The PDK used here is IHP SG13G2 with a modified .lib file: the timing, capacitance and power values were changed, while the .lef, .gds and wire RC files are unchanged. All results below are for the modified .lib, and differ from what the original PDK gives.

===== src/rtl/led_pattern_shifter.sv =====
// led_pattern_shifter: prescaled multi-mode pattern shifter for LED banks.
//   clk   - clock, rising edge
//   rst   - asynchronous active-high reset
//   en    - step enable (freezes prescaler and pattern when low)
//   mode  - 0 rotate left, 1 rotate right, 2 bounce, 3 Johnson
//   load  - synchronous parallel load strobe (wins over a step)
//   din   - parallel load value
//   q     - current pattern
//   dir   - bounce direction (0 toward MSB, 1 toward LSB), 0 outside bounce
//   tick  - one-cycle pulse after every step
//   wrap  - one-cycle pulse after a step that lands on INIT
module led_pattern_shifter #(
  parameter int unsigned      WIDTH = 8,
  parameter logic [WIDTH-1:0] INIT  = WIDTH'(1),
  parameter int unsigned      DIV   = 1
) (
  input  logic             clk,
  input  logic             rst,
  input  logic             en,
  input  logic [1:0]       mode,
  input  logic             load,
  input  logic [WIDTH-1:0] din,
  output logic [WIDTH-1:0] q,
  output logic             dir,
  output logic             tick,
  output logic             wrap
);

  localparam int unsigned      CNT_W   = (DIV > 1) ? $clog2(DIV) : 1;
  localparam logic [CNT_W-1:0] CNT_MAX = CNT_W'(DIV - 1);

  localparam logic [1:0] MODE_ROTL   = 2'd0;
  localparam logic [1:0] MODE_ROTR   = 2'd1;
  localparam logic [1:0] MODE_BOUNCE = 2'd2;

  logic [WIDTH-1:0] q_r = INIT;
  logic             dir_r;
  logic [CNT_W-1:0] cnt_r;
  logic             tick_r;
  logic             wrap_r;

  logic [WIDTH-1:0] q_nxt;
  logic             dir_nxt;
  logic [CNT_W-1:0] cnt_nxt;
  logic             tick_nxt;
  logic             wrap_nxt;
  logic             step_c;

  // Next-state: load > step > hold; dir only survives while in bounce mode.
  always_comb begin
    q_nxt    = q_r;
    dir_nxt  = (mode == MODE_BOUNCE) ? dir_r : 1'b0;
    cnt_nxt  = cnt_r;
    tick_nxt = 1'b0;
    wrap_nxt = 1'b0;
    step_c   = en && (cnt_r == CNT_MAX);

    if (load) begin
      q_nxt   = din;
      cnt_nxt = '0;
      dir_nxt = 1'b0;
    end else if (step_c) begin
      cnt_nxt  = '0;
      tick_nxt = 1'b1;
      // An all-zero pattern would stick forever in the shifting modes.
      if ((mode != 2'd3) && (q_r == '0)) begin
        q_nxt   = INIT;
        dir_nxt = 1'b0;
      end else begin
        case (mode)
          MODE_ROTL:   q_nxt = {q_r[WIDTH-2:0], q_r[WIDTH-1]};
          MODE_ROTR:   q_nxt = {q_r[0], q_r[WIDTH-1:1]};
          MODE_BOUNCE: begin
            // Turn around on reaching an end so the end bit is not repeated.
            if (!dir_r) begin
              if (q_r[WIDTH-1]) begin
                dir_nxt = 1'b1;
                q_nxt   = q_r >> 1;
              end else begin
                q_nxt   = q_r << 1;
              end
            end else begin
              if (q_r[0]) begin
                dir_nxt = 1'b0;
                q_nxt   = q_r << 1;
              end else begin
                q_nxt   = q_r >> 1;
              end
            end
          end
          default:     q_nxt = {q_r[WIDTH-2:0], ~q_r[WIDTH-1]};
        endcase
      end
      wrap_nxt = (q_nxt == INIT);
    end else if (en) begin
      cnt_nxt = cnt_r + CNT_W'(1);
    end
  end

  // State register.
  always_ff @(posedge clk or posedge rst) begin
    if (rst) begin
      q_r    <= INIT;
      dir_r  <= 1'b0;
      cnt_r  <= '0;
      tick_r <= 1'b0;
      wrap_r <= 1'b0;
    end else begin
      q_r    <= q_nxt;
      dir_r  <= dir_nxt;
      cnt_r  <= cnt_nxt;
      tick_r <= tick_nxt;
      wrap_r <= wrap_nxt;
    end
  end

  assign q    = q_r;
  assign dir  = dir_r;
  assign tick = tick_r;
  assign wrap = wrap_r;

endmodule


===== config.mk =====
export PLATFORM = ihp-sg13g2
export DESIGN_NAME = led_pattern_shifter
export DESIGN_NICKNAME = d
export VERILOG_FILES = /design/src/rtl/led_pattern_shifter.sv
export SDC_FILE = /design/constraint.sdc
export NUM_CORES = 1
export LEC_CHECK = 0
export BUFFER_PORTS_ARGS = -buffer_cell sg13g2_buf_1
export CELL_PAD_IN_SITES_DETAIL_PLACEMENT = 0
export CELL_PAD_IN_SITES_GLOBAL_PLACEMENT = 1
export CORE_MARGIN = 25
export CORE_UTILIZATION = 35
export CTS_CLUSTER_SIZE = 4
export DETAILED_ROUTE_END_ITERATION = 10
export LIB_FILES = /design/modified/sg13g2_stdcell_typ_1p20V_25C.lib
export PLACE_DENSITY_LB_ADDON = 0.1
export SYNTH_ARGS = -nofsm -noshare
export SYNTH_HDL_FRONTEND = slang
export SYNTH_SLANG_ARGS = --single-unit

===== constraint.sdc =====
create_clock -name clk -period 0.8 [get_ports clk]
set_clock_uncertainty 0.1 [all_clocks]
set_input_delay 0.08 -clock clk [delete_from_list [all_inputs] [get_ports clk]]
set_output_delay 0.08 -clock clk [all_outputs]
set_load 0.01 [all_outputs]

===== ihp-sg13g2_excerpts/config.mk =====
# From ihp-sg13g2/config.mk (excerpt)
# The design's config.mk overrides what is set with ?=.
export DONT_USE_CELLS += \
sg13g2_lgcp_1 \
sg13g2_sighold \
sg13g2_slgcp_1 \
sg13g2_dfrbp_2
export IO_PLACER_V ?= Metal2
export IO_PLACER_H ?= Metal3
export MIN_ROUTING_LAYER    ?= Metal2
export MAX_ROUTING_LAYER    ?= Metal5

===== ihp-sg13g2_excerpts/tech.lef =====
# From ihp-sg13g2/lef/sg13g2_tech.lef (excerpt)
LAYER Metal2
  TYPE ROUTING ;
  DIRECTION VERTICAL ;
  PITCH 0.48 ;
  WIDTH 0.20 ;
END Metal2
LAYER Metal3
  TYPE ROUTING ;
  DIRECTION HORIZONTAL ;
  PITCH 0.42 ;
  WIDTH 0.20 ;
END Metal3
LAYER Metal4
  TYPE ROUTING ;
  DIRECTION VERTICAL ;
  PITCH 0.48 ;
  WIDTH 0.20 ;
END Metal4
LAYER Metal5
  TYPE ROUTING ;
  DIRECTION HORIZONTAL ;
  PITCH 0.42 ;
  WIDTH 0.20 ;
END Metal5
# From ihp-sg13g2/lef/sg13g2_stdcell.lef (excerpt)
SITE CoreSite
  CLASS CORE ;
  SIZE 0.48 BY 3.78 ;
END CoreSite

===== ihp-sg13g2_excerpts/setRC.tcl =====
# From ihp-sg13g2/setRC.tcl (excerpt)
# Resistance in kohm and capacitance in pF, per um of wire. Final timing uses extracted values instead.
set_layer_rc -layer Metal2 -resistance 2.53519E-03 -capacitance 1.69121E-04
set_layer_rc -layer Metal3 -resistance 1.54329E-03 -capacitance 1.82832E-04
set_layer_rc -layer Metal4 -resistance 6.31424E-04 -capacitance 1.66454E-04
set_layer_rc -layer Metal5 -resistance 6.84051E-04 -capacitance 8.57431E-05
set_wire_rc -signal -resistance 2.07259E-03 -capacitance 1.73072E-04
set_wire_rc -clock -resistance 2.48603E-03 -capacitance 1.44812E-04

===== ihp-sg13g2_excerpts/modified/cells.lib =====
/* Modified .lib (not the original IHP SG13G2 values) */
/* An excerpt, not the whole library; the values are the modified ones that the flow read. It holds,
   for a selection of cell families, the type with the most instances after synthesis (run 1). It
   also covers part of the worst setup path after layout (run 1). Delay tables are given for some
   arcs of that path, cut to the rows and columns near its slews and loads. Of an arc's conditions,
   only those that set its delay on the path are kept. The other tables are samples, cut to their
   first index points. Everything else is left out. */
/* /design/modified/sg13g2_stdcell_typ_1p20V_25C.lib (modified) */
library (sg13g2_stdcell_typ_1p20V_25C) {
  delay_model : table_lookup;
  capacitive_load_unit (1,pf);
  leakage_power_unit : "1pW";
  time_unit : "1ns";
  voltage_unit : "1V";
  nom_voltage : 1.2;
  power_lut_template (POWER_7x7ds1) {
    variable_1 : input_transition_time;
    variable_2 : total_output_net_capacitance;
  }
  lu_table_template (TIMING_DELAY_7x7ds1) {
    variable_1 : input_net_transition;
    variable_2 : total_output_net_capacitance;
  }
  power_lut_template (passive_POWER_7x1ds1) {
    variable_1 : input_transition_time;
  }
  cell (sg13g2_a21o_2) {
    area : 14.5152;
    pin (X) {
      direction : "output";
      function : "((A1*A2)+B1)";
      max_capacitance : 0.6;
      timing () {
        related_pin : "A1";
        timing_sense : positive_unate;
        timing_type : combinational;
        when : "!B1";
        cell_fall (TIMING_DELAY_7x7ds1) {
          index_1 ("0.0186, 0.0966, 0.174");
          index_2 ("0.001, 0.0468, 0.078");
          values ( \
            "0.0766709, 0.126989, 0.151462", \
            "0.0969382, 0.147523, 0.172202", \
            "0.112009, 0.163586, 0.188345" \
          );
        }
      }
    }
    pin (A1) {
      direction : "input";
      capacitance : 0.00353645;
    }
    pin (A2) {
      direction : "input";
      capacitance : 0.0035287;
    }
    pin (B1) {
      direction : "input";
      capacitance : 0.00335321;
    }
  }
  cell (sg13g2_a21oi_1) {
    area : 9.072;
    cell_leakage_power : 60.6728;
    pin (Y) {
      direction : "output";
      function : "!((A1*A2)+B1)";
      max_capacitance : 0.3;
    }
    pin (A1) {
      direction : "input";
      capacitance : 0.00367698;
    }
    pin (A2) {
      direction : "input";
      capacitance : 0.00372038;
    }
    pin (B1) {
      direction : "input";
      capacitance : 0.00351151;
    }
  }
  cell (sg13g2_and2_1) {
    area : 9.072;
    cell_leakage_power : 116.969;
    pin (X) {
      direction : "output";
      function : "(A*B)";
      max_capacitance : 0.3;
      timing () {
        related_pin : "A";
        timing_sense : positive_unate;
        timing_type : combinational;
        cell_rise (TIMING_DELAY_7x7ds1) {
          index_1 ("0.0186, 0.0966, 0.174");
          index_2 ("0.001, 0.0234, 0.039");
          values ( \
            "0.0364636, 0.0742951, 0.0983318", \
            "0.054168, 0.0925348, 0.11653", \
            "0.065786, 0.104607, 0.128726" \
          );
        }
      }
    }
    pin (A) {
      direction : "input";
      capacitance : 0.00287309;
    }
    pin (B) {
      direction : "input";
      capacitance : 0.00286582;
    }
  }
  cell (sg13g2_buf_1) {
    area : 7.2576;
    cell_leakage_power : 90.4599;
    pin (X) {
      direction : "output";
      function : "A";
      max_capacitance : 0.3;
      timing () {
        related_pin : "A";
        timing_sense : positive_unate;
        timing_type : combinational;
        cell_rise (TIMING_DELAY_7x7ds1) {
          index_1 ("0.0186, 0.0966");
          index_2 ("0.001, 0.0234, 0.039");
          values ( \
            "0.0263415, 0.061117, 0.0842122", \
            "0.0439764, 0.0790908, 0.102224" \
          );
        }
      }
    }
    pin (A) {
      direction : "input";
      capacitance : 0.0027387;
    }
  }
  cell (sg13g2_dfrbpq_1) {
    area : 48.9888;
    cell_leakage_power : 301.204;
    pin (Q) {
      direction : "output";
      function : "IQ";
      max_capacitance : 0.3;
    }
    pin (CLK) {
      direction : "input";
      capacitance : 0.00387755;
      internal_power () {
        rise_power (passive_POWER_7x1ds1) {
          index_1 ("0.0186, 0.0966");
          values ( \
            "0.0134771, 0.0130058" \
          );
        }
      }
    }
    pin (D) {
      direction : "input";
      capacitance : 0.00198747;
    }
    pin (RESET_B) {
      direction : "input";
      capacitance : 0.00712132;
    }
    ff (IQ,IQN) {
      clear : "RESET_B'";
      clocked_on : "CLK";
      next_state : "D";
    }
  }
  cell (sg13g2_dfrbpq_2) {
    area : 50.8032;
    pin (Q) {
      direction : "output";
      function : "IQ";
      max_capacitance : 0.6;
      timing () {
        related_pin : "CLK";
        timing_sense : non_unate;
        timing_type : rising_edge;
        cell_rise (TIMING_DELAY_7x7ds1) {
          index_1 ("0.0186, 0.0966");
          index_2 ("0.001, 0.0468, 0.078");
          values ( \
            "0.140682, 0.200966, 0.237555", \
            "0.172224, 0.232499, 0.269061" \
          );
        }
      }
    }
    pin (CLK) {
      direction : "input";
      capacitance : 0.00389068;
    }
    pin (D) {
      direction : "input";
      capacitance : 0.00199259;
    }
    pin (RESET_B) {
      direction : "input";
      capacitance : 0.00718301;
    }
    ff (IQ,IQN) {
      clear : "RESET_B'";
      clocked_on : "CLK";
      next_state : "D";
    }
  }
  cell (sg13g2_inv_1) {
    area : 5.4432;
    cell_leakage_power : 69.9336;
    pin (Y) {
      direction : "output";
      function : "!(A)";
      max_capacitance : 0.3;
      timing () {
        related_pin : "A";
        timing_sense : negative_unate;
        timing_type : combinational;
        cell_rise (TIMING_DELAY_7x7ds1) {
          index_1 ("0.0186, 0.0966");
          index_2 ("0.001, 0.0234, 0.039");
          values ( \
            "0.0156292, 0.0645216, 0.0973841", \
            "0.0302734, 0.096808, 0.13098" \
          );
        }
      }
    }
    pin (A) {
      direction : "input";
      capacitance : 0.0029248;
    }
  }
  cell (sg13g2_mux2_2) {
    area : 19.9584;
    cell_leakage_power : 167.018;
    pin (X) {
      direction : "output";
      function : "(!S*A0)+(S*A1)";
      max_capacitance : 0.6;
      timing () {
        related_pin : "S";
        timing_sense : negative_unate;
        timing_type : combinational;
        when : "(A0 * !A1)";
        cell_rise (TIMING_DELAY_7x7ds1) {
          index_1 ("0.0186, 0.0966");
          index_2 ("0.001, 0.0468");
          values ( \
            "0.102076, 0.164229", \
            "0.128827, 0.19103" \
          );
        }
        cell_fall (TIMING_DELAY_7x7ds1) {
          index_1 ("0.0186, 0.0966");
          index_2 ("0.001, 0.0468, 0.078");
          values ( \
            "0.127968, 0.190843, 0.221272", \
            "0.154654, 0.21773, 0.248002" \
          );
        }
      }
      internal_power () {
        related_pin : "S";
        rise_power (POWER_7x7ds1) {
          index_1 ("0.0186, 0.0966, 0.174");
          index_2 ("0.001, 0.0468, 0.078");
          values ( \
            "0.0121908, 0.0129231, 0.0130045", \
            "0.0121598, 0.0128404, 0.0129039", \
            "0.0122156, 0.0126883, 0.0127917" \
          );
        }
      }
    }
    pin (A0) {
      direction : "input";
      capacitance : 0.00282752;
    }
    pin (A1) {
      direction : "input";
      capacitance : 0.00293278;
    }
    pin (S) {
      direction : "input";
      capacitance : 0.00514302;
    }
  }
  cell (sg13g2_nand2_1) {
    area : 7.2576;
    cell_leakage_power : 74.746;
    pin (Y) {
      direction : "output";
      function : "!(A*B)";
      max_capacitance : 0.3;
    }
    pin (A) {
      direction : "input";
      capacitance : 0.00383829;
    }
    pin (B) {
      direction : "input";
      capacitance : 0.0039609;
    }
  }
  cell (sg13g2_nand3_1) {
    area : 9.072;
    pin (Y) {
      direction : "output";
      function : "!(A*B*C)";
      max_capacitance : 0.3;
      timing () {
        related_pin : "B";
        timing_sense : negative_unate;
        timing_type : combinational;
        cell_fall (TIMING_DELAY_7x7ds1) {
          index_1 ("0.0186, 0.0966");
          index_2 ("0.001, 0.0234");
          values ( \
            "0.0447844, 0.15846", \
            "0.0666128, 0.187375" \
          );
        }
      }
    }
    pin (A) {
      direction : "input";
      capacitance : 0.00383009;
    }
    pin (B) {
      direction : "input";
      capacitance : 0.00400262;
    }
    pin (C) {
      direction : "input";
      capacitance : 0.0039623;
    }
  }
  cell (sg13g2_nor2_1) {
    area : 7.2576;
    cell_leakage_power : 43.1202;
    pin (Y) {
      direction : "output";
      function : "!(A+B)";
      max_capacitance : 0.3;
    }
    pin (A) {
      direction : "input";
      capacitance : 0.00392248;
    }
    pin (B) {
      direction : "input";
      capacitance : 0.00376559;
    }
  }
  cell (sg13g2_nor4_1) {
    area : 10.8864;
    pin (Y) {
      direction : "output";
      function : "!(A+B+C+D)";
      max_capacitance : 0.3;
      timing () {
        related_pin : "B";
        timing_sense : negative_unate;
        timing_type : combinational;
        cell_rise (TIMING_DELAY_7x7ds1) {
          index_1 ("0.0186, 0.0966");
          index_2 ("0.001, 0.0234, 0.039");
          values ( \
            "0.0621449, 0.211577, 0.314192", \
            "0.0761796, 0.2263, 0.329251" \
          );
        }
      }
    }
    pin (A) {
      direction : "input";
      capacitance : 0.00385291;
    }
    pin (B) {
      direction : "input";
      capacitance : 0.00387387;
    }
    pin (C) {
      direction : "input";
      capacitance : 0.00383431;
    }
    pin (D) {
      direction : "input";
      capacitance : 0.00365404;
    }
  }
  cell (sg13g2_o21ai_1) {
    area : 9.072;
    cell_leakage_power : 73.4512;
    pin (Y) {
      direction : "output";
      function : "!((A1+A2)*B1)";
      max_capacitance : 0.3;
      timing () {
        related_pin : "A1";
        timing_sense : negative_unate;
        timing_type : combinational;
        cell_rise (TIMING_DELAY_7x7ds1) {
          index_1 ("0.0186, 0.0966");
          index_2 ("0.001, 0.0234, 0.039");
          values ( \
            "0.0347576, 0.116286, 0.172112", \
            "0.0495811, 0.133137, 0.189109" \
          );
        }
      }
      internal_power () {
        related_pin : "B1";
        rise_power (POWER_7x7ds1) {
          index_1 ("0.0186, 0.0966");
          index_2 ("0.001, 0.0234");
          values ( \
            "0.0027273, 0.00355435", \
            "0.00248032, 0.00317425" \
          );
        }
      }
    }
    pin (A1) {
      direction : "input";
      capacitance : 0.00380985;
    }
    pin (A2) {
      direction : "input";
      capacitance : 0.00377488;
    }
    pin (B1) {
      direction : "input";
      capacitance : 0.00362688;
    }
  }
  cell (sg13g2_or2_2) {
    area : 10.8864;
    cell_leakage_power : 129.452;
    pin (X) {
      direction : "output";
      function : "(A+B)";
      max_capacitance : 0.6;
      timing () {
        related_pin : "A";
        timing_sense : positive_unate;
        timing_type : combinational;
        cell_rise (TIMING_DELAY_7x7ds1) {
          index_1 ("0.0186, 0.0966");
          index_2 ("0.001, 0.0468, 0.078");
          values ( \
            "0.0452726, 0.0939672, 0.123652", \
            "0.073523, 0.12274, 0.152413" \
          );
        }
      }
    }
    pin (A) {
      direction : "input";
      capacitance : 0.0027017;
    }
    pin (B) {
      direction : "input";
      capacitance : 0.00251199;
    }
  }
}

(results with the modified .lib)
* Use of the excerpt's cells after synthesis (run 1)
** Instances and area
- dfrbpq_1 :: count 12, area of all instances 587.9 um2
- nor2_1 :: count 10, area of all instances 72.6 um2
- o21ai_1 :: count 9, area of all instances 81.6 um2
- inv_1 :: count 9, area of all instances 49.0 um2
- nand2_1 :: count 8, area of all instances 58.1 um2
- a21oi_1 :: count 6, area of all instances 54.4 um2
- mux2_2 :: count 4, area of all instances 79.8 um2
- and2_1 :: count 3, area of all instances 27.2 um2
- nand3_1 :: count 3, area of all instances 27.2 um2
- nor4_1 :: count 2, area of all instances 21.8 um2
- buf_1 :: count 2, area of all instances 14.5 um2
- a21o_2 :: count 1, area of all instances 14.5 um2
- or2_2 :: count 1, area of all instances 10.9 um2
- other types (10) :: count 26, area of all instances 313.8 um2
- all cells :: count 96, area of all instances 1413.3 um2

* Worst setup path after layout (run 1), arc by arc
Loads are pin plus wire capacitance. Wire resistance can move a delay away from a plain table lookup.
** Launch
- Path type :: reg2reg
- Clock arrival at the launching flip-flop :: 0.0942 ns
** Arc by arc
- dfrbpq_2 :: pins CLK to Q, edge in and out rise to rise, input wire delay 0.0000 ns, input transition 0.0498 ns, output load 0.0139 pF, cell delay 0.1703 ns
- mux2_2 :: pins S to X, edge in and out rise to fall, input wire delay 0.0002 ns, input transition 0.0350 ns, output load 0.0161 pF, cell delay 0.1542 ns
- a21o_2 :: pins A1 to X, edge in and out fall to fall, input wire delay 0.0003 ns, input transition 0.0436 ns, output load 0.0151 pF, cell delay 0.0986 ns
- mux2_2 :: pins S to X, edge in and out fall to rise, input wire delay 0.0002 ns, input transition 0.0310 ns, output load 0.0046 pF, cell delay 0.1112 ns
- nand3_1 :: pins B to Y, edge in and out rise to fall, input wire delay 0.0000 ns, input transition 0.0260 ns, output load 0.0049 pF, cell delay 0.0669 ns
- nor4_1 :: pins B to Y, edge in and out fall to rise, input wire delay 0.0000 ns, input transition 0.0652 ns, output load 0.0039 pF, cell delay 0.0898 ns
** End of the path
- Arrival time :: 0.7859 ns
- Required time :: 0.6893 ns
- Slack :: -0.0966 ns

(results with the modified .lib)
==> out/qor.yml, run 1 <==
whs_ps: 2.61
gp_congestion: 0.490
cp-end-kind: "flip-flop"
fillers: 244
postSynthRegisterBits: 12
cts_buffers: 3
crit_path_start_kind: "flip-flop"
drv_fanout: 0
wire_per_inst_um: 23.2
nNetsFinal: 182
fmax_mhz: 1120
netSwitchingPower_uw: 397
power.internal_uw: 1370
start_util_pct: 37.2
ys_top_cells_by_area: "dfrbpq_1 (42%), o21ai_1 (5.8%), mux2_2 (5.6%)"
routed_wl_mm: 3.88
clkPwrFrac_pct: 15.2
rsz0062_at_grt: "yes"
portBuffers: 24
synth_largest_area_cell: "dfrbpq_1"
metal2Wirelength_mm: 2.01
n_antenna_cell: 0
path_class: "reg -> reg"
syn-cell-area_um2: 1410
via_count: 932
finalCriticalPeriod_ps: 897
drv_cap: 0
synth.top_cell.area_share_pct: 41.6
drive_above_1_share_pct: 18.6
p_leak_uw: 0.113
well_tap_count: 0
wl_metal3_mm: 1.76
seq_area_frac_synth_pct: 41.6
final-setup-viol-count: 9
clockBufferDepth: 2
min_period_over_period_pct: 112
power_density_nw_per_um2: 858
seqPwrFrac_pct: 60.5
irDropWorstVdd_v: 0.00589
insertion_delay_ps: 90
combPwrFrac_pct: 24.3
cts_num_sinks: 12
gr-total-overflow: 0
drtPass1Iterations: 4
ys_types: 23
hold_viol: 0
design_area_um2: 2060
grt_pass1_wl_mm: 5.86
yosys_warnings: 1
slew_viol_final: 0
cts_tree: "built"
syn_to_final_growth_pct: 45.6
hold_start: "din[7]"
drcViolationCount: 0
setup_ws_ps: -96.6
grt_use_total_pct: 4.14
slew_headroom_pct: 93.6
rows: 16
crit_start: "dir"
antenna_found_initial: 0
required_ps: 690
die_area_um2: 12900
grt_pass1_vias: 948
tightest_slew_ps: 160
die_w_um: 114
top_layer_used: "Metal4"
hold_class: "in -> reg"
root_buffer: "buf_2"
clk_pin_slew_ps: 50
synth_cells: 96
violations: "negative setup slack"
die_height_um: 114
dpl_cell_area_um2: 1800
drt_first_iter_violations: 62
vias_per_cell: 5.58
r2r-start: "dir"
cp_max_fo: 3
ant_nets: 0
power.share.switching_pct: 22.5
avgSynthCellArea_um2: 14.7
cts-htree-levels: 1
ioPinCount: 25
wl_metal4_um: 111
outcome: "finished, violations left"
syn-num-nets: 110
core_area_um2: 3800
arrival_ps: 790
grt_max_degree: 9
hpwlAfterDp_mm: 3.05
==> worst paths after layout <==
path,end,slack (ps),cells past startpoint
setup reg to reg,wrap,-100,5
max in group asynchronous,q[4],420,3
hold reg to reg,cnt_r,150,2
setup / recovery,wrap,-100,5
hold / removal,q[7],3,3
min in group asynchronous,q[0],160,3
==> kinds of logic (layout without fill, tap and decap cells) <==
group | after synthesis | in the layout | synth area share (%)
and+or+nand+nor | 40 | 40 | 25.0
DFF | 12 | 12 | 41.6
buffers and inverters | 11 | 82 | 4.49
AOI/OAI and AO/OA | 27 | 27 | 20.7
muxes | 6 | 6 | 8.22
==> stage by stage <==
stage	TNS (ps)	setup slack, ps	cells	util [%]	total power [uW]
final	-424	-96.6	167	54.1	1770
after detailed placement	-273	-70.7	147	47.2	1440
after CTS	-282	-65.3	160	52.1	1750
after floorplan	-167	-68.9	96	-	1280
after global placement	-140	-42.8	147	47.2	1430
after global routing	-786	-149	167	54.1	1840
==> routing by layer <==
layer | global-route usage (%) | up-vias
Metal5 | 0 | -
Metal3 | 6.65 | 23
Metal1 | - | 491
Metal4 | 0 | 0
Metal2 | 10.4 | 418
==> cell usage after synthesis <==
| cell type | count |
|---|---|
| nand2b_1 | 2 |
| dfrbpq_1 | 12 |
| nand3_1 | 3 |
| mux2_2 | 4 |
| o21ai_1 | 9 |
| nor2b_2 | 3 |
| nand4_1 | 2 |
| nand2_1 | 8 |
| inv_1 | 9 |
| mux2_1 | 2 |
| nor3_1 | 2 |
| nand3b_1 | 1 |
| nor2_1 | 10 |
| a21oi_1 | 6 |
| a221oi_1 | 4 |
| or2_2 | 1 |
| nor4_1 | 2 |
| and2_1 | 3 |
| nor2b_1 | 3 |
| a21o_1 | 4 |
| buf_1 | 2 |
| a22oi_1 | 3 |
| a21o_2 | 1 |
==> flip-flops by register name (all words and copies together), names as in the netlist <==
name and count:
q 8, cnt_r 1, dir 1, tick 1, wrap 1
==> cells in the final DEF, fill, tap and decap left out <==
cell,count
nand2_1,7
inv_2,1
nor2b_2,3
nor2_2,3
a21oi_1,4
buf_4,1
nor4_1,2
o21ai_1,9
or2_2,1
nand4_1,2
nor3_2,1
a21o_2,1
nand2_2,1
dfrbpq_2,3
and2_1,3
a22oi_1,3
nand3_1,3
buf_2,10
dfrbpq_1,9
nor2b_1,3
nor2_1,7
mux2_1,2
nor3_1,1
mux2_2,4
a221oi_1,4
nand2b_1,2
dlygate4sd3_1,7
a21oi_2,2
nand3b_1,1
buf_1,55
inv_1,8
a21o_1,4
==> worst max-delay path, stage by stage (launching register included) <==
cell and delay, ps:
dfrbpq_2 170, mux2_2 150, a21o_2 100, mux2_2 110
nand3_1 70, nor4_1 90
==> layout make-up <==
type,count,area (um^2),area share [%]
inverters,9,50.8,2.47
clock buffers,4,34.5,1.68
multi-input cells,73,795,38.6
flip-flops and latches,12,593,28.8
repair buffers,69,584,28.4
==> power by group through the flow <==
stage	clock (uW)	combinational, uW	sequential [uW]
final	268	429	1070
after global routing	299	470	1070
after CTS	275	402	1070
after detailed placement	0	361	1080
after global placement	0	355	1080
after floorplan	0	186	1100
==> repair_timing <==
action,in CTS,in global routing
pin swaps,9,11
endpoints found under the setup margin,8,9
setup buffers,2,8
gates resized for setup,6,8
hold buffers,7,0
hold endpoints to repair,6,0
(Power assumes the default switching activity.)
==> inputs of run 2 (changes only) <==
Clock period 0.8 ns to 0.9 ns, I/O delays scaled along.
(results with the modified .lib)
==> out/qor.yml, run 2 (synthesized netlist as in run 1, its figures left out) <==
cts_num_sinks: 12
fmax_mhz: 1110
cp-end-kind: "flip-flop"
rsz0062_at_grt: "yes"
wl_metal3_mm: 1.77
cts_tree: "built"
die_w_um: 114
insertion_delay_ps: 100
final_cell_mix: "buf_1 (37), nor2_1 (10), dfrbpq_1 (10)"
finalCriticalPeriod_ps: 901
path_delay_family: "multiplexers"
r2r-start: "dir"
core_area_um2: 3800
cp_cell_sequence: "mux2_2, a21o_2, mux2_2, nand3_1, nor4_1"
die_area_um2: 12900
via_count: 816
gp_congestion: 0.489
fin_cells: 142
pre_cts_slack_ps: 22.2
crit_path_start_kind: "flip-flop"
drv_fanout: 0
start_util_pct: 37.2
cp_common_cell: "mux2_2"
drtPass1Iterations: 4
portBuffers: 24
cts-htree-levels: 1
ant_nets: 0
drive_above_1_share_pct: 12.0
wl_metal4_um: 25
gr-total-overflow: 0
irDropWorstVdd_v: 0.00749
hpwlAfterDp_mm: 2.73
clk_pin_slew_ps: 50
grt_pass1_vias: 869
dp.cells: 130
power_density_nw_per_um2: 824
root_buffer: "buf_2"
arrival_ps: 790
ioPinCount: 25
nNetsFinal: 157
hold_viol: 0
wire_per_inst_um: 24.2
crit_start: "dir"
whs_ps: 8.35
top_layer_used: "Metal4"
syn_to_final_growth_pct: 28.2
grt_use_total_pct: 3.75
path_class: "reg -> reg"
vias_per_cell: 5.75
grt_pass1_wl_mm: 5.28
final_common_cell: "buf_1"
well_tap_count: 0
cts_buffers: 3
slew_headroom_pct: 93.1
metal2Wirelength_mm: 1.64
setup_ws_ps: -0.616
fin_util_pct: 47.7
drt_first_iter_violations: 20
die_height_um: 114
largest_reg_flops: 8
slew_viol_final: 0
n_antenna_cell: 0
fin_setup_tns_ps: -0.616
hold_start: "din[6]"
clockBufferDepth: 2
slowest_stage: "dfrbpq_2"
hold_class: "in -> reg"
cp_max_fo: 4
violations: "negative setup slack"
final-setup-viol-count: 1
drcViolationCount: 0
p_leak_uw: 0.129
cp_num_buf_inv: 0
critPathMaxStageDelay_ps: 170
rows: 16
tightest_slew_ps: 174
drv_cap: 0
required_ps: 790
min_period_over_period_pct: 100
outcome: "finished, violations left"
grt_max_degree: 9
antenna_found_initial: 0
routed_wl_mm: 3.43
run 2: power breakdown:
group | internal [uW] | switching, uW
Combinational | 146 | 156
Sequential | 926 | 26.1
Clock | 95.2 | 144
Total | 1170 | 326
run 2: area by class of cell:
type | instances | area [um^2]
repair buffers | 44 | 376
clock buffers | 4 | 34.5
fillers | 248 | 1990
multi-input cells | 73 | 762
inverters | 9 | 49.0
flip-flops and latches | 12 | 591
run 2: worst paths after layout:
path                       slack, ps  endpoint  depth (start not counted)
max in group asynchronous        430      q[2]                          3
min                                8      q[6]                          3
min reg2reg                      140     cnt_r                          2
max                             -0.6      wrap                          5
max reg2reg                     -0.6      wrap                          5
min in group asynchronous        170      q[1]                          2
run 2: stage by stage:
step                power (uW)  instance area, um^2
finish                    1490                 1810
global route              1550                 1810
CTS                       1490                 1780
detailed placement        1240                 1670
global placement          1240                 1670
floorplan                 1140                 1420
run 2: worst reg2reg max path, delay by kind of cell (launching register included):
| kind | cells | stage delay, ps |
|---|---|---|
| compound gates | 1 | 100 |
| simple gates | 2 | 160 |
| mux | 2 | 270 |
| flops | 1 | 170 |
run 2: timing repair:
item | 4_1_cts | 5_1_grt
resized for setup | 0 | 3
setup buffers | 0 | 3
setup endpoints to repair | 0 | 2
endpoints found under the hold margin | 5 | 0
hold buffers | 5 | 0
run 2: routing by layer:
| metal | GRT usage [%] | vias up |
|---|---|---|
| Metal1 | - | 439 |
| Metal2 | 8.19 | 373 |
| Metal3 | 6.93 | 4 |
| Metal4 | 0 | 0 |
| Metal5 | 0 | - |
==> inputs of run 3 (changes only) <==
Settings changed: CORE_AREA set to 25 25 88 91, CORE_MARGIN 25 to not set, CORE_UTILIZATION 35 to not set, CTS_BUF_LIST set to sg13g2_buf_8, DIE_AREA set to 0 0 113 116.
(results with the modified .lib)
==> out/qor.yml, run 3 (synthesized netlist as in run 1, its figures left out) <==
hold_class: "in -> reg"
portBuffers: 24
arrival_ps: 740
worst-path-stages: 5
final_common_cell: "buf_1"
rsz0062_at_grt: "yes"
drv_cap: 0
fmax_mhz: 1140
dpl_cell_area_um2: 1670
cts_num_sinks: 12
grt_use_total_pct: 3.98
cts_tree: "built"
fillers: 265
cp_common_cell: "mux2_2"
whs_path_depth: 2
fin_util_pct: 44.5
cp-end-kind: "flip-flop"
largest_reg_flops: 8
ant_nets: 0
core_area_um2: 4010
drive_above_1_share_pct: 12.9
die_w_um: 113
ioPinCount: 25
crit_path_start_kind: "flip-flop"
gr-total-overflow: 0
min_period_over_period_pct: 97.3
antenna_found_initial: 0
slew_headroom_pct: 94.4
slowest_stage: "mux2_2"
cp_max_fo: 4
design_area_um2: 1780
cp_cell_sequence: "mux2_2, a21o_2, mux2_2, nand3_1, nor4_1"
via_count: 813
drcViolationCount: 0
slew_viol_final: 0
syn_to_final_growth_pct: 26.2
drtPass1Iterations: 4
irDropWorstVdd_v: 0.00719
n_antenna_cell: 0
cp_num_buf_inv: 0
grt_pass1_vias: 834
whs_ps: 8.92
grt_max_degree: 9
power_density_nw_per_um2: 968
clk_pin_slew_ps: 20
p_leak_uw: 0.145
root_buffer: "buf_8"
path_delay_family: "multiplexers"
die_area_um2: 13100
start_util_pct: 35.2
hold_viol: 0
wire_per_inst_um: 25.8
finalCriticalPeriod_ps: 876
hpwlAfterDp_mm: 2.90
required_ps: 760
grt_pass1_wl_mm: 5.70
routed_wl_mm: 3.59
clockBufferDepth: 2
drv_fanout: 0
rows: 17
tightest_slew_ps: 140
final-setup-viol-count: 0
cts-htree-levels: 1
well_tap_count: 0
r2r_cells: 5
drt_first_iter_violations: 54
vias_per_cell: 5.85
outcome: "finished, final reports clean"
nNetsFinal: 154
cts_buffers: 3
path_class: "reg -> reg"
final_cell_mix: "buf_1 (36), dfrbpq_1 (11), inv_1 (10), nor2_1 (10), o21ai_1 (9)"
insertion_delay_ps: 70
gp_congestion: 0.478
die_height_um: 116
critPathMaxStageDelay_ps: 160
## run 3: repair_timing
item	in CTS	in global routing
hold buffers	0	0
gates resized for setup	0	1
setup buffers	2	2
endpoints found under the setup margin	1	3
endpoints found under the hold margin	0	0
pin swaps	1	3
gates cloned	0	0
## run 3: power by group
group	internal, uW	switching [uW]
registers	931	31.2
clock network	295	178
logic	139	151
## run 3: worst register-to-register path, stage delays in order, from the launching register on
cell	delay [ps]
dfrbpq_2	150
mux2_2	160
a21o_2	110
mux2_2	110
nand3_1	80
nor4_1	60
## run 3: metal layers
layer,part of all wire [%],GRT usage (%),routed length [um]
Metal5,0,0,0
Metal4,1.4,0,51
Metal2,55,10.5,1960
Metal3,44,5.82,1580
## run 3: area by class of cell
| cell class | instances | area, um^2 | area share, % |
|---|---|---|---|
| inverter | 9 | 49.0 | 2.75 |
| timing repair buffer | 41 | 307 | 17.2 |
| sequential | 12 | 590 | 33.1 |
| multi-input combinational | 73 | 762 | 42.7 |
| clock inverter | 1 | 5.44 | 0.305 |
| clock buffer | 3 | 70.8 | 3.97 |
## run 3: metrics by stage
stage	std cells	power [uW]	setup slack, ps	TNS, ps
2_1_floorplan	96	1140	24.4	0
3_3_place_gp	131	1250	-5.37	-5.37
3_5_place_dp	131	1250	-4.96	-4.96
4_1_cts	137	1720	22.0	0
5_1_grt	139	1790	-32.0	-39.4
6_report	139	1730	24.1	0
## run 3: final timing paths
path	slack (ps)	from	to
max	20	dir	wrap
min	9	en	cnt_r
max reg2reg	20	dir	wrap
min reg2reg	140	cnt_r	cnt_r
max in group asynchronous	420	rst	q[6]
min in group asynchronous	150	rst	wrap
